$ cat config.mk
export PLATFORM = asap7
export DESIGN_NAME = mem_access_block
export DESIGN_NICKNAME = d
export VERILOG_FILES = /design/src/rtl/mem_access_block_pkg.sv /design/src/rtl/mem_wb_stage.sv /design/src/rtl/mem_access_block.sv
export SDC_FILE = /design/constraint.sdc
export NUM_CORES = 1
export LEC_CHECK = 0
export ABC_AREA = 1
export BUFFER_PORTS_ARGS = -buffer_cell BUFx3_ASAP7_75t_R
export CORE_MARGIN = 0.75
export CORE_UTILIZATION = 48
export CORNER = BC
export CTS_BUF_LIST = BUFx16f_ASAP7_75t_R
export CTS_CLUSTER_DIAMETER = 20
export DETAILED_ROUTE_END_ITERATION = 6
export GPL_TIMING_DRIVEN = 0
export HOLD_SLACK_MARGIN = 3.0
export PLACE_DENSITY = 0.89
export SYNTH_ARGS = -nofsm -noshare
export SYNTH_HDL_FRONTEND = slang
export SYNTH_SLANG_ARGS = --single-unit
$ cat constraint.sdc
# times in ps, capacitances in fF
create_clock -name Clock -period 360 [get_ports Clock]
set_input_delay 36 -clock Clock [delete_from_list [all_inputs] [get_ports Clock]]
set_output_delay 36 -clock Clock [all_outputs]
set_load 3 [all_outputs]
$ cat src/rtl/mem_access_block_pkg.sv
// Shared definitions for the MEM stage: access FSM states and word-alignment helpers.
package mem_access_block_pkg;

  localparam int unsigned INSTR_W = 32;
  localparam int unsigned OFS_W   = 2;

  // Byte-offset bits that must be zero for a word access.
  localparam logic [OFS_W-1:0] WORD_OFS_MASK = 2'b11;

  typedef enum logic {
    IDLE   = 1'b0,
    ACCESS = 1'b1
  } mem_state_e;

  // True when the low address bits select a non-word-aligned byte.
  function automatic logic is_misaligned(input logic [OFS_W-1:0] ofs);
    return (ofs & WORD_OFS_MASK) != '0;
  endfunction

endpackage

$ cat src/rtl/mem_wb_stage.sv
// MEM/WB pipeline register.
//   clk, rst      : clock, synchronous active-high reset
//   write         : capture the MEM-stage fields this cycle
//   bubble        : insert a bubble (clear write-back controls, hold everything else)
//   load_en       : with write, also capture read_data
//   alu_out .. instruction      : MEM-stage fields to capture
//   wb_alu_out .. wb_instruction : registered MEM/WB fields
module mem_wb_stage
  import mem_access_block_pkg::*;
#(
  parameter int unsigned DATA_W = 32,
  parameter int unsigned REG_W  = 5
) (
  input  logic               clk,
  input  logic               rst,
  input  logic               write,
  input  logic               bubble,
  input  logic               load_en,
  input  logic [DATA_W-1:0]  alu_out,
  input  logic [DATA_W-1:0]  read_data,
  input  logic [REG_W-1:0]   dest_reg,
  input  logic               reg_write,
  input  logic               mem_to_reg,
  input  logic [INSTR_W-1:0] instruction,
  output logic [DATA_W-1:0]  wb_alu_out,
  output logic [DATA_W-1:0]  wb_read_data,
  output logic [REG_W-1:0]   wb_dest_reg,
  output logic               wb_reg_write,
  output logic               wb_mem_to_reg,
  output logic [INSTR_W-1:0] wb_instruction
);

  // Capture has priority over bubble; read data only changes on a completed load.
  always_ff @(posedge clk) begin
    if (rst) begin
      wb_alu_out     <= '0;
      wb_read_data   <= '0;
      wb_dest_reg    <= '0;
      wb_reg_write   <= 1'b0;
      wb_mem_to_reg  <= 1'b0;
      wb_instruction <= '0;
    end else if (write) begin
      wb_alu_out     <= alu_out;
      wb_dest_reg    <= dest_reg;
      wb_reg_write   <= reg_write;
      wb_mem_to_reg  <= mem_to_reg;
      wb_instruction <= instruction;
      if (load_en) begin
        wb_read_data <= read_data;
      end
    end else if (bubble) begin
      wb_reg_write  <= 1'b0;
      wb_mem_to_reg <= 1'b0;
    end
  end

endmodule

$ cat src/rtl/mem_access_block.sv
// MEM stage: issues data-memory requests with a req/ack handshake, stalls the
// pipeline while an access is outstanding, times out hung accesses, and feeds
// the MEM/WB register.
//   Clock, Reset          : clock, synchronous active-high reset
//   MEM_*                 : EX/MEM pipeline fields
//   DMem_Ack, DMem_RData  : memory completion and load data
//   DMem_Req/We/Addr/WData: registered memory request
//   MEM_Stall             : combinational stall to upstream stages
//   WB_*                  : MEM/WB fields; WB_WriteData is the combinational write-back value
//   Misaligned, BusError  : one-cycle registered event pulses
module mem_access_block
  import mem_access_block_pkg::*;
#(
  parameter int unsigned DATA_W  = 32,
  parameter int unsigned REG_W   = 5,
  parameter int unsigned TIMEOUT = 255
) (
  input  logic               Clock,
  input  logic               Reset,
  input  logic [DATA_W-1:0]  MEM_ALUOut,
  input  logic [DATA_W-1:0]  MEM_RtData,
  input  logic [REG_W-1:0]   MEM_DestReg,
  input  logic               MEM_RegWrite,
  input  logic               MEM_MemtoReg,
  input  logic               MEM_MemRead,
  input  logic               MEM_MemWrite,
  input  logic [INSTR_W-1:0] MEM_Instruction,
  input  logic               DMem_Ack,
  input  logic [DATA_W-1:0]  DMem_RData,
  output logic               DMem_Req,
  output logic               DMem_We,
  output logic [DATA_W-1:0]  DMem_Addr,
  output logic [DATA_W-1:0]  DMem_WData,
  output logic               MEM_Stall,
  output logic [DATA_W-1:0]  WB_ALUOut,
  output logic [DATA_W-1:0]  WB_ReadData,
  output logic [REG_W-1:0]   WB_DestReg,
  output logic               WB_RegWrite,
  output logic               WB_MemtoReg,
  output logic [INSTR_W-1:0] WB_Instruction,
  output logic [DATA_W-1:0]  WB_WriteData,
  output logic               Misaligned,
  output logic               BusError
);

  localparam int unsigned CNT_W = $clog2(TIMEOUT + 1);

  mem_state_e       state;
  logic [CNT_W-1:0] cnt;  // number of the current ACCESS cycle (1-based), 0 in IDLE

  logic mem_op;
  logic misaligned_op;
  logic start;
  logic done_ack;
  logic done_timeout;
  logic misaligned_ev;
  logic wb_write;
  logic wb_bubble;
  logic wb_load;
  logic wb_reg_write;

  assign mem_op        = MEM_MemRead | MEM_MemWrite;
  assign misaligned_op = is_misaligned(MEM_ALUOut[OFS_W-1:0]);

  // Per-cycle decisions: stall, MEM/WB control and FSM events.
  always_comb begin
    MEM_Stall     = 1'b0;
    start         = 1'b0;
    done_ack      = 1'b0;
    done_timeout  = 1'b0;
    misaligned_ev = 1'b0;
    wb_write      = 1'b0;
    wb_bubble     = 1'b0;
    wb_load       = 1'b0;
    wb_reg_write  = MEM_RegWrite;
    if (state == IDLE) begin
      if (!mem_op) begin
        wb_write = 1'b1;
      end else if (misaligned_op) begin
        misaligned_ev = 1'b1;
        wb_write      = 1'b1;
        wb_reg_write  = 1'b0;
      end else begin
        start     = 1'b1;
        MEM_Stall = 1'b1;
        wb_bubble = 1'b1;
      end
    end else begin
      if (DMem_Ack) begin
        done_ack = 1'b1;
        wb_write = 1'b1;
        wb_load  = ~DMem_We;
      end else if (cnt == CNT_W'(TIMEOUT)) begin
        done_timeout = 1'b1;
        wb_write     = 1'b1;
        wb_reg_write = 1'b0;
      end else begin
        MEM_Stall = 1'b1;
        wb_bubble = 1'b1;
      end
    end
  end

  // FSM, timeout counter, bus request registers and event pulses.
  always_ff @(posedge Clock) begin
    if (Reset) begin
      state      <= IDLE;
      cnt        <= '0;
      DMem_Req   <= 1'b0;
      DMem_We    <= 1'b0;
      DMem_Addr  <= '0;
      DMem_WData <= '0;
      Misaligned <= 1'b0;
      BusError   <= 1'b0;
    end else begin
      Misaligned <= misaligned_ev;
      BusError   <= done_timeout;
      if (start) begin
        state      <= ACCESS;
        cnt        <= CNT_W'(1);
        DMem_Req   <= 1'b1;
        // A simultaneous read+write request is issued as a store.
        DMem_We    <= MEM_MemWrite;
        DMem_Addr  <= {MEM_ALUOut[DATA_W-1:OFS_W], {OFS_W{1'b0}}};
        DMem_WData <= MEM_RtData;
      end else if (done_ack || done_timeout) begin
        state    <= IDLE;
        cnt      <= '0;
        DMem_Req <= 1'b0;
      end else if (state == ACCESS) begin
        cnt <= cnt + CNT_W'(1);
      end
    end
  end

  mem_wb_stage #(
    .DATA_W (DATA_W),
    .REG_W  (REG_W)
  ) u_mem_wb (
    .clk            (Clock),
    .rst            (Reset),
    .write          (wb_write),
    .bubble         (wb_bubble),
    .load_en        (wb_load),
    .alu_out        (MEM_ALUOut),
    .read_data      (DMem_RData),
    .dest_reg       (MEM_DestReg),
    .reg_write      (wb_reg_write),
    .mem_to_reg     (MEM_MemtoReg),
    .instruction    (MEM_Instruction),
    .wb_alu_out     (WB_ALUOut),
    .wb_read_data   (WB_ReadData),
    .wb_dest_reg    (WB_DestReg),
    .wb_reg_write   (WB_RegWrite),
    .wb_mem_to_reg  (WB_MemtoReg),
    .wb_instruction (WB_Instruction)
  );

  assign WB_WriteData = WB_MemtoReg ? WB_ReadData : WB_ALUOut;

endmodule

==> results by group, run 1 <==
Run status
  – Status: finished, final reports clean

Timing
  – Worst Tran Pin Value: 59.4 ps
  – Final setup vio count: 0
  – Crit path time final: 289 ps
  – Clock Skews: 6.35 ps
  – Max-slew violations: 0
  – Tcrit/Tclk final: 80.3%
  – RSZ-0062 raised after global routing: no
  – Slew headroom: 81.5%
  – Fin Setup TNS: 0 ps
  – Fmax: 3460 MHz
  – Final Hold Viols: 0

Run
  – Max cap viols: 0

Power
  – Pleak: 106 nW
  – Internal: 1.51 mW
  – Flop pwr share: 38.0%
  – Combinational share of power: 23.3%
  – Sw Share: 30.8%
  – Peak VDD IR: 6.80 mV
  – Power Dens Cells: 12900 nW/um^2
  – Clock share of power: 38.7%
  – Net Sw Power: 0.673 mW
  – Total Power: 2.18 mW

Final layout
  – Post-route core utilization: 66.4%
  – # fillers: 1191
  – Multi-input gate area: 57.6 sq um
  – Share of cells above drive strength 1: 50.0%
  – Area Overhead vs Synth: 37.5%
  – Post-layout nets: 1512
  – # diodes: 0
  – FF+latch area: 51.6 sq um

Global routing
  – Vias in the first global route: 9644
  – Gr ovfl total: 0
  – First-pass GRT wire length: 4880 um
  – Largest net degree at the start of global routing: 19
  – GRT Total Usage: 12.5%

Synthesis
  – Synthesized area per cell: 0.131 sq um
  – Top cell type's share of synthesized area: 41.9%
  – Synth area leaders: DFFHQNx1, OA21x2, NAND3x1, AOI21x1, OAI21x1
  – Yosys top cell by area: DFFHQNx1
  – Mapped Cells: 942
  – Yosys warns: 1
  – Synth Cell Area: 123 sq um
  – Synth unique cells: 26
  – #FFs+latches synth: 177
  – Seq/Total Area, Yosys: 41.9%

Clock tree
  – CTS Buffer Depth: 2
  – # resized after CTS: 0
  – CTS clk-pin slew, worst paths: 12 ps
  – Cts bufs inserted: 17
  – Post-CTS Hold Fix Bufs: 70
  – # H-tree levels: 4
  – TritonCTS clock tree: done
  – Clk sinks: 177
  – Worst skew pair latency: 48 ps
  – Root Driver: BUFx16f
  – Postcts setup bufs: 0

Routing
  – M3 Routed Length: 1520 um
  – Post-Route WL: 3190 um
  – M4 routed WL: 399 um
  – Vias per inst: 6.66
  – Post-DRT Antenna Nets: 0
  – DR DRC count: 0
  – WL M2: 1120 um
  – WL per Instance: 2.12 um
  – Via count: 10.0k
  – First DRT Iteration DRCs: 143
  – Drt first pass iters: 4

Setup path
  – Reg2reg end: DMem_Addr[31]
  – Max FO, Critical Path: 10
  – R2R cell count: 7
  – R2R setup slack: 148 ps
  – Crit path kind: reg -> out
  – Crit. End Element: output port
  – Startpoint types: flop
  – Worst EP arrival: 253 ps
  – Critical Path End: MEM_Stall
  – Worst Setup SP: state
  – Worst endpoint required time: 324 ps
  – Crit Reg-Reg Startpoint: state

Floorplan
  – Num ports: 344
  – DIE HEIGHT: 17.5 um
  – Starting Density: 48.3%
  – Core outline area: 255 sq um
  – Die area: 307 sq um
  – Chip Width: 17.5 um
  – # rows: 59

Placed design
  – Final GP Congestion: 0.563
  – Port Buf Inserts: 340
  – Detailed placement HPWL: 2420 um

Worst hold path
  – Min-delay worst type: in -> reg
  – Min-delay src: DMem_RData[26]
==> logic make-up after synthesis <==
kind of cell	count (synthesis)	share of synthesized area, %
AOI/OAI and AO/OA	340	29.9
and+or+nand+nor	166	16.5
DFF	177	41.9
buffers and inverters	255	11.2
xor gates and xnor gates	3	0.391
other	1	0.0355
==> worst max-delay path, stage by stage (launching register included) <==
cell,delay (ps)
DFFHQNx1,54
OAI21x1,19
NOR2x1,18
NOR2x2,19
INVx2,21
BUFx3,31
NAND2x2,14
INVx1,9
BUFx3,16
==> worst min-delay path by stage <==
stage,endpoint,slack (ps),cells past startpoint
after floorplan,u_mem_wb.wb_alu_out[0],36,2
after global placement,cnt[0],45,1
after detailed placement,cnt[0],46,1
after CTS,u_mem_wb.wb_read_data[26],4,2
after global routing,u_mem_wb.wb_read_data[26],6,2
final,u_mem_wb.wb_read_data[26],7,2
==> cells in the final DEF, fill, tap and decap left out, types with 4 or more instances in the layout <==
master    synthesis  layout
INVx8             0       4
AND3x1            4       4
BUFx16f           0      17
NAND2x1          34      34
NAND3x1          71      71
INVx6             0       5
OAI21x1          72      72
OA21x2          128     128
INVx1           177     177
NOR2x1           47      47
AO21x1           35      35
BUFx3             9     349
BUFx2            61     131
OA211x2          33      33
DFFHQNx1        177     177
AOI21x1          72      72
==> per-stage QoR <==
stage / worst slack [ps] / instance area [sq um] / hold WS (ps) / cells
6_report: 70.8 / 169 / 7.27 / 1503
4_1_cts: 66.8 / 169 / 4.37 / 1503
2_1_floorplan: 147 / 123 / 36.4 / 943
3_3_place_gp: 122 / 156 / 45.1 / 1401
3_5_place_dp: 122 / 156 / 45.6 / 1401
5_1_grt: 62.3 / 169 / 5.91 / 1503
==> per-layer routing <==
layer / share of wire [%] / global-route usage, %
M7: 0 / 0
M6: 0 / 0
M5: 4.4 / 3.68
M4: 13 / 5.30
M3: 48 / 25.5
M2: 35 / 26.6
==> layout make-up <==
cell class	count	area share, %
tie	2	0.0517
sequential	177	30.5
timing repair buffer	410	20.6
clock inverter	15	1.39
buffer	75	3.47
clock buffer	17	3.22
multi-input combinational	509	34.0
tap	118	2.03
inverter	180	4.71
==> synthesized netlist by cell type <==
cell type,n
XOR2x2,3
NAND3x1,71
AND3x1,4
INVx4,1
OA21x2,128
AO21x1,35
NOR2x1,47
BUFx3,9
DFFHQNx1,177
BUFx6f,2
OAI21x1,72
AOI21x1,72
INVx3,1
INVx1,177
NAND3x2,1
OA211x2,33
BUFx2,61
BUFx4f,3
NAND2x2,3
AND2x4,1
OR2x2,1
OR3x1,1
INVx2,1
NAND2x1,34
TIELOx1,1
NOR2x2,3
==> power groups by stage <==
stage	Combinational, mW	Clock, mW	Sequential, mW
finish	0.508	0.845	0.830
global route	0.527	0.869	0.831
CTS	0.508	0.849	0.831
detailed placement	0.489	0	0.851
global placement	0.485	0	0.851
floorplan	0.312	0	0.849
(Power assumes the default switching activity.)
==> run 2: changes to the inputs <==
==> constraint.sdc (replaced) <==
# times in ps, capacitances in fF
create_clock -name Clock -period 299 [get_ports Clock]
set_input_delay 29.9 -clock Clock [delete_from_list [all_inputs] [get_ports Clock]]
set_output_delay 29.9 -clock Clock [all_outputs]
set_load 3 [all_outputs]
==> run 2 against run 1 <==
- worst setup slack got worse by 55 ps
- count of clock-buffer cells in the layout did not move
- clock skew fell by 0.15 ps
- via count rose by 5.8%
- first-iteration DRC count rose by 16%
- critical endpoint unchanged
==> results by group, run 2 (synthesis gave the netlist of run 1 again) <==
Run status
  – Status: finished, final reports clean (unchanged)

Routing
  – Vias per inst: 6.67 (was 6.66)
  – Via count: 10.6k (was 10.0k)
  – WL per Instance: 2.10 um (was 2.12 um)
  – DR DRC count: 0 (unchanged)
  – Drt first pass iters: 4 (unchanged)
  – Post-DRT Antenna Nets: 0 (unchanged)
  – First DRT Iteration DRCs: 166 (was 143)
  – Post-Route WL: 3340 um (was 3190 um)

Clock tree
  – Cts bufs inserted: 17 (unchanged)
  – CTS Buffer Depth: 2 (unchanged)
  – Worst skew pair latency: 48 ps (about the same)
  – CTS clk-pin slew, worst paths: 14 ps (was 12 ps)
  – Clk sinks: 177 (unchanged)
  – TritonCTS clock tree: done (unchanged)
  – # resized after CTS: 0 (unchanged)
  – Postcts setup bufs: 0 (unchanged)
  – # H-tree levels: 4 (unchanged)
  – Root Driver: BUFx16f (unchanged)

Global routing
  – First-pass GRT wire length: 5110 um (was 4880 um)
  – GR Layer Usage M2: 27.0% (was 26.6%)
  – Vias in the first global route: 10.2k (was 9644)
  – Gr ovfl total: 0 (unchanged)
  – Largest net degree at the start of global routing: 19 (unchanged)
  – GR Util M4: 5.27% (was 5.30%)
  – GRT Max-Usage Layer: M3 (was M2)
  – M3 usage: 27.7% (was 25.5%)
  – GRT Total Usage: 13.0% (was 12.5%)

Final layout
  – Most frequent cells in the layout: BUFx3, BUFx2, DFFHQNx1, INVx1, OA21x2 (was BUFx3, DFFHQNx1, INVx1)
  – Area Overhead vs Synth: 42.4% (was 37.5%)
  – # fillers: 1117 (was 1191)
  – Multi-input gate area: 57.6 sq um (unchanged)
  – Most common cell after layout, fill and taps aside: BUFx3 (unchanged)
  – Share of cells above drive strength 1: 52.9% (was 50.0%)
  – FF+latch area: 51.6 sq um (unchanged)
  – # diodes: 0 (unchanged)
  – Post-layout nets: 1595 (was 1512)

Floorplan
  – Die area: 307 sq um (unchanged)
  – DIE HEIGHT: 17.5 um (unchanged)
  – Core outline area: 255 sq um (unchanged)
  – Num ports: 344 (unchanged)
  – Starting Density: 48.3% (unchanged)
  – # rows: 59 (unchanged)
  – Chip Width: 17.5 um (unchanged)

Worst hold path
  – Min-delay worst type: in -> reg (unchanged)
  – Hold path depth: 4 (was 2)
  – Min-delay src: MEM_ALUOut[8] (was DMem_RData[26])
  – WHS Endpoint: u_mem_wb.wb_alu_out[8] (was u_mem_wb.wb_read_data[26])

Placed design
  – Final GP Congestion: 0.563 (unchanged)
  – Post-place setup slack: 67.5 ps (was 122 ps)
  – Detailed placement HPWL: 2420 um (unchanged)
  – Port Buf Inserts: 340 (unchanged)

Setup path
  – Crit Reg-Reg Startpoint: state (unchanged)
  – Crit. End Element: output port (unchanged)
  – Worst endpoint required time: 269 ps (was 324 ps)
  – Startpoint types: flop (unchanged)
  – Reg2reg end: u_mem_wb.wb_instruction[4] (was DMem_Addr[31])
  – Max FO, Critical Path: 10 (unchanged)
  – R2R setup slack: 87 ps (was 148 ps)
  – Worst EP arrival: 253 ps (about the same)
  – Crit path kind: reg -> out (unchanged)
  – R2R cell count: 7 (unchanged)

Timing
  – RSZ-0062 raised after global routing: no (unchanged)
  – Tcrit/Tclk final: 94.7%
  – Slew headroom: 81.5% (about the same)
  – Crit path time final: 283 ps
  – Worst setup margin: 15.8 ps (was 70.8 ps)
  – Fmax: 3530 MHz
  – Final Hold Viols: 0 (unchanged)
  – Worst Tran Pin Value: 59.3 ps (was 59.4 ps)
  – Max-slew violations: 0 (unchanged)
  – Final setup vio count: 0 (unchanged)
  – Fin Setup TNS: 0 ps (unchanged)
  – Clock Skews: 6.19 ps (was 6.35 ps)

Run
  – Max cap viols: 0 (unchanged)

Power
  – Peak VDD IR: 8.19 mV (was 6.80 mV)
  – Pleak: 110 nW (was 106 nW)
  – Power Dens Cells: 15200 nW/um^2 (was 12900 nW/um^2)
## run 2: how the worst max path moves through the flow
stage,slack [ps],cells past startpoint,startpoint,end
3_5_place_dp,67,8,state,MEM_Stall
4_1_cts,12,8,state,MEM_Stall
3_3_place_gp,67,8,state,MEM_Stall
5_1_grt,6,8,state,MEM_Stall
2_1_floorplan,93,8,state,MEM_Stall
6_report,16,8,state,MEM_Stall
## run 2: power by group
group	switching, mW	internal [mW]
registers	0.0266	0.973
clock network	0.456	0.563
logic	0.341	0.298
## run 2: metal layers
layer	share of wire, %	wire length (um)
M7	0	0
M6	0	0
M5	4.2	140
M4	13	418
M3	49	1630
M2	34	1150
## run 2: area by class of cell
cell class                      count  share of cell area [%]
Clock inverter                     15                    1.34
Tap cell                          118                    1.96
Buffer                             75                    3.35
Multi-Input combinational cell    509                    32.8
Timing Repair Buffer              493                    23.3
Tie cell                            2                  0.0499
Inverter                          180                    4.54
Sequential cell                   177                    29.5
Clock buffer                       17                    3.11
## run 2: timing repair
| item | 4_1_cts | 5_1_grt |
|---|---|---|
| endpoints found under the hold margin | 117 | 5 |
| setup endpoints to repair | 0 | 0 |
| hold buffers | 148 | 5 |
## run 2: per-stage QoR
step	hold WS (ps)	total power [mW]	cell area (sq um)	std cells	utilization (%)
after floorplan	30.3	1.40	123	943	-
after global placement	41.9	1.61	156	1401	61.4
after detailed placement	41.9	1.61	156	1401	61.4
after CTS	3.05	2.66	175	1581	68.7
after global routing	4.03	2.71	175	1586	68.8
final	4.57	2.66	175	1586	68.8
## run 2: critical path, stage by stage, from the launching register on
cell	delay [ps]
DFFHQNx1	54
OAI21x1	19
NOR2x1	18
NOR2x2	19
INVx2	21
BUFx3	31
NAND2x2	14
INVx1	9
BUFx3	16
==> run 3: changes to the inputs <==
--- a/config.mk
+++ b/config.mk
@@ -7,6 +7,7 @@
 export LEC_CHECK = 0
 export ABC_AREA = 1
 export BUFFER_PORTS_ARGS = -buffer_cell BUFx3_ASAP7_75t_R
+export CORE_ASPECT_RATIO = 0.6
 export CORE_MARGIN = 0.75
 export CORE_UTILIZATION = 48
 export CORNER = BC
==> run 3 against run 2 <==
- first-iteration DRC count rose by 25%
- global-route usage rose by 0.98 points
- sequential share of layout area rose by 0.37 points
- count of clock-buffer cells in the layout rose by 2
- combinational power barely moved
- worst setup slack improved by 0.21 ps
- sequential power barely moved
- hold slack improved by 0.64 ps
- sequential cell count did not move
- largest cell class unchanged
- design area fell by 1.2%
- power fell by 1.1%
==> results by group, run 3 (synthesis gave the netlist of run 1 again) <==
Run
  – Max cap viols: 0 (unchanged)

Floorplan
  – # rows: 45 (was 59)
  – Num ports: 344 (unchanged)
  – Die area: 308 sq um (was 307 sq um)
  – Core outline area: 251 sq um (was 255 sq um)
  – Starting Density: 49.1% (was 48.3%)
  – DIE HEIGHT: 13.9 um (was 17.5 um)
  – Chip Width: 22.2 um (was 17.5 um)

Setup path
  – Crit path kind: reg -> out (unchanged)
  – Critical Path End: MEM_Stall (unchanged)
  – Slowest-stage cell, CP: DFFHQNx1 (unchanged)
  – Reg2reg end: DMem_Addr[12] (was u_mem_wb.wb_instruction[4])
  – Ordered list of cells on the worst path: OAI21x1 > NOR2x1 > NOR2x2 > INVx2 > BUFx3 > NAND2x2 > INVx1 > BUFx3 (unchanged)
  – Crit. End Element: output port (unchanged)
  – Crit Reg-Reg Startpoint: state (unchanged)
  – Max FO, Critical Path: 10 (unchanged)
  – R2R setup slack: 80 ps (was 87 ps)
  – Worst Setup SP: state (unchanged)
  – CP max stage delay: 55 ps (was 54 ps)
  – Worst EP arrival: 253 ps (about the same)
  – Worst endpoint required time: 269 ps (about the same)
  – CP most frequent cell: BUFx3 (unchanged)
  – R2R cell count: 7 (unchanged)
  – Startpoint types: flop (unchanged)

Timing
  – Crit path time final: 283 ps (about the same)
  – Fmax: 3530 MHz (about the same)
  – Slew headroom: 77.8% (was 81.5%)
  – Fin Setup TNS: 0 ps (unchanged)
  – Clock Skews: 4.72 ps (was 6.19 ps)
  – Hold_ws: 5.21 ps (was 4.57 ps)
  – Tcrit/Tclk final: 94.7% (about the same)
  – Max-slew violations: 0 (unchanged)
  – RSZ-0062 raised after global routing: no (unchanged)
  – Final Hold Viols: 0 (unchanged)
  – Worst Tran Pin Value: 71.1 ps (was 59.3 ps)
  – Final setup vio count: 0 (unchanged)

Final layout
  – # diodes: 0 (unchanged)
  – Most frequent cells in the layout: BUFx3, BUFx2, INVx1 (was BUFx3, BUFx2, DFFHQNx1, INVx1, OA21x2)
  – Post-layout nets: 1589 (was 1595)
  – # fillers: 1099 (was 1117)
  – Area Overhead vs Synth: 40.7% (was 42.4%)
  – Share of cells above drive strength 1: 52.5% (was 52.9%)
  – Most common cell after layout, fill and taps aside: BUFx3 (unchanged)

Power
  – Net Sw Power: 0.762 mW (was 0.823 mW)
  – Flop pwr share: 38.1% (was 37.6%)
  – Power Dens Cells: 15200 nW/um^2 (about the same)
  – Internal: 1.87 mW (was 1.83 mW)
  – Clock share of power: 37.5% (was 38.3%)
  – Combinational share of power: 24.4% (was 24.0%)
  – Total Power: 2.63 mW (was 2.66 mW)
  – Peak VDD IR: 7.98 mV (was 8.19 mV)
  – Sw Share: 29.0% (was 31.0%)
  – Pleak: 109 nW (was 110 nW)

Routing
  – First DRT Iteration DRCs: 207 (was 166)
  – DR DRC count: 0 (unchanged)
  – WL per Instance: 2.30 um (was 2.10 um)
  – Via count: 10.7k (was 10.6k)
  – Vias per inst: 6.91 (was 6.67)
  – Drt first pass iters: 4 (unchanged)
  – Post-DRT Antenna Nets: 0 (unchanged)
  – Post-Route WL: 3570 um (was 3340 um)

Global routing
  – First-pass GRT wire length: 5390 um (was 5110 um)
  – GRT Total Usage: 14.0% (was 13.0%)
  – Largest net degree at the start of global routing: 17 (was 19)
  – Vias in the first global route: 10.2k (about the same)
  – Gr ovfl total: 0 (unchanged)

Clock tree
  – Cts bufs inserted: 17 (unchanged)
  – CTS clk-pin slew, worst paths: 11 ps (was 14 ps)
  – Worst skew pair latency: 48 ps (about the same)
  – CTS Buffer Depth: 2 (unchanged)
  – TritonCTS clock tree: done (unchanged)
  – Postcts setup bufs: 0 (unchanged)
  – # H-tree levels: 4 (unchanged)
  – Clk sinks: 177 (unchanged)
  – Root Driver: BUFx16f (unchanged)

Placed design
  – Port Buf Inserts: 340 (unchanged)
  – Final GP Congestion: 0.576 (was 0.563)
  – Detailed placement HPWL: 2590 um (was 2420 um)

Run status
  – Status: finished, final reports clean (unchanged)

Worst hold path
  – Min-delay src: MEM_DestReg[0] (was MEM_ALUOut[8])
  – Min-delay worst type: in -> reg (unchanged)
[run 3: changes by cell type in the layout (fill, tap and decap cells not counted), sizes merged]
cell     previous run  this run
BUF               585       581
CKINVDC             3         0
[run 3: cell type report]
cell class / count / area (sq um) / area share (%)
multi-input cells: 509 / 57.6 / 33.3
flip-flops and latches: 177 / 51.6 / 29.8
repair buffers: 487 / 40.5 / 23.4
inverters: 180 / 7.96 / 4.60
clock buffers: 19 / 6.09 / 3.52
plain buffers: 75 / 5.88 / 3.39
well taps: 90 / 2.62 / 1.52
clock inverters: 12 / 0.802 / 0.463
tie cells: 2 / 0.0875 / 0.0505
[run 3: metal layers]
metal	track usage [%]	vias up	wire length, um
M5	3.84	0	147
M6	0	0	0
M2	32.1	5588	1290
M4	6.24	201	529
M7	0	-	0
M3	26.5	887	1600
M1	-	4041	-
[run 3: repair_timing]
item / in CTS / in global routing
hold buffers: 147 / 0
resized for setup: 0 / 0
setup endpoints to repair: 0 / 0
endpoints found under the hold margin: 103 / 0
[run 3: worst min path at each step]
stage	slack (ps)	cells past startpoint	endpoint
floorplan	30	2	u_mem_wb.wb_alu_out[0]
global placement	42	3	u_mem_wb.wb_instruction[25]
detailed placement	42	2	u_mem_wb.wb_mem_to_reg
CTS	3	4	u_mem_wb.wb_alu_out[24]
global route	3	3	DMem_WData[21]
finish	5	4	u_mem_wb.wb_dest_reg[0]
[run 3: power groups by stage]
stage / registers (mW) / logic, mW / clock network (mW)
after floorplan: 1.02 / 0.376 / 0
after global placement: 1.02 / 0.587 / 0
after detailed placement: 1.02 / 0.592 / 0
after CTS: 1.00 / 0.638 / 0.988
after global routing: 1.00 / 0.665 / 1.01
final: 1.00 / 0.641 / 0.986
[run 3: through the flow]
step           util, %  area (sq um)  setup slack [ps]  cells
6_report          69.1           173              16.0   1551
5_1_grt           69.1           173              4.90   1551
4_1_cts           69.1           173              12.2   1551
3_5_place_dp      62.0           155              66.1   1373
3_3_place_gp      62.0           155              67.0   1373
2_1_floorplan        -           123              92.6    943
[run 3: worst max-delay path, delay by kind of cell, from the launching register on]
| kind | cells | cell delay [ps] |
|---|---|---|
| buffers and inverters | 4 | 75 |
| AOI/OAI and AO/OA | 1 | 19 |
| and+or+nand+nor | 3 | 52 |
| DFF | 1 | 54 |
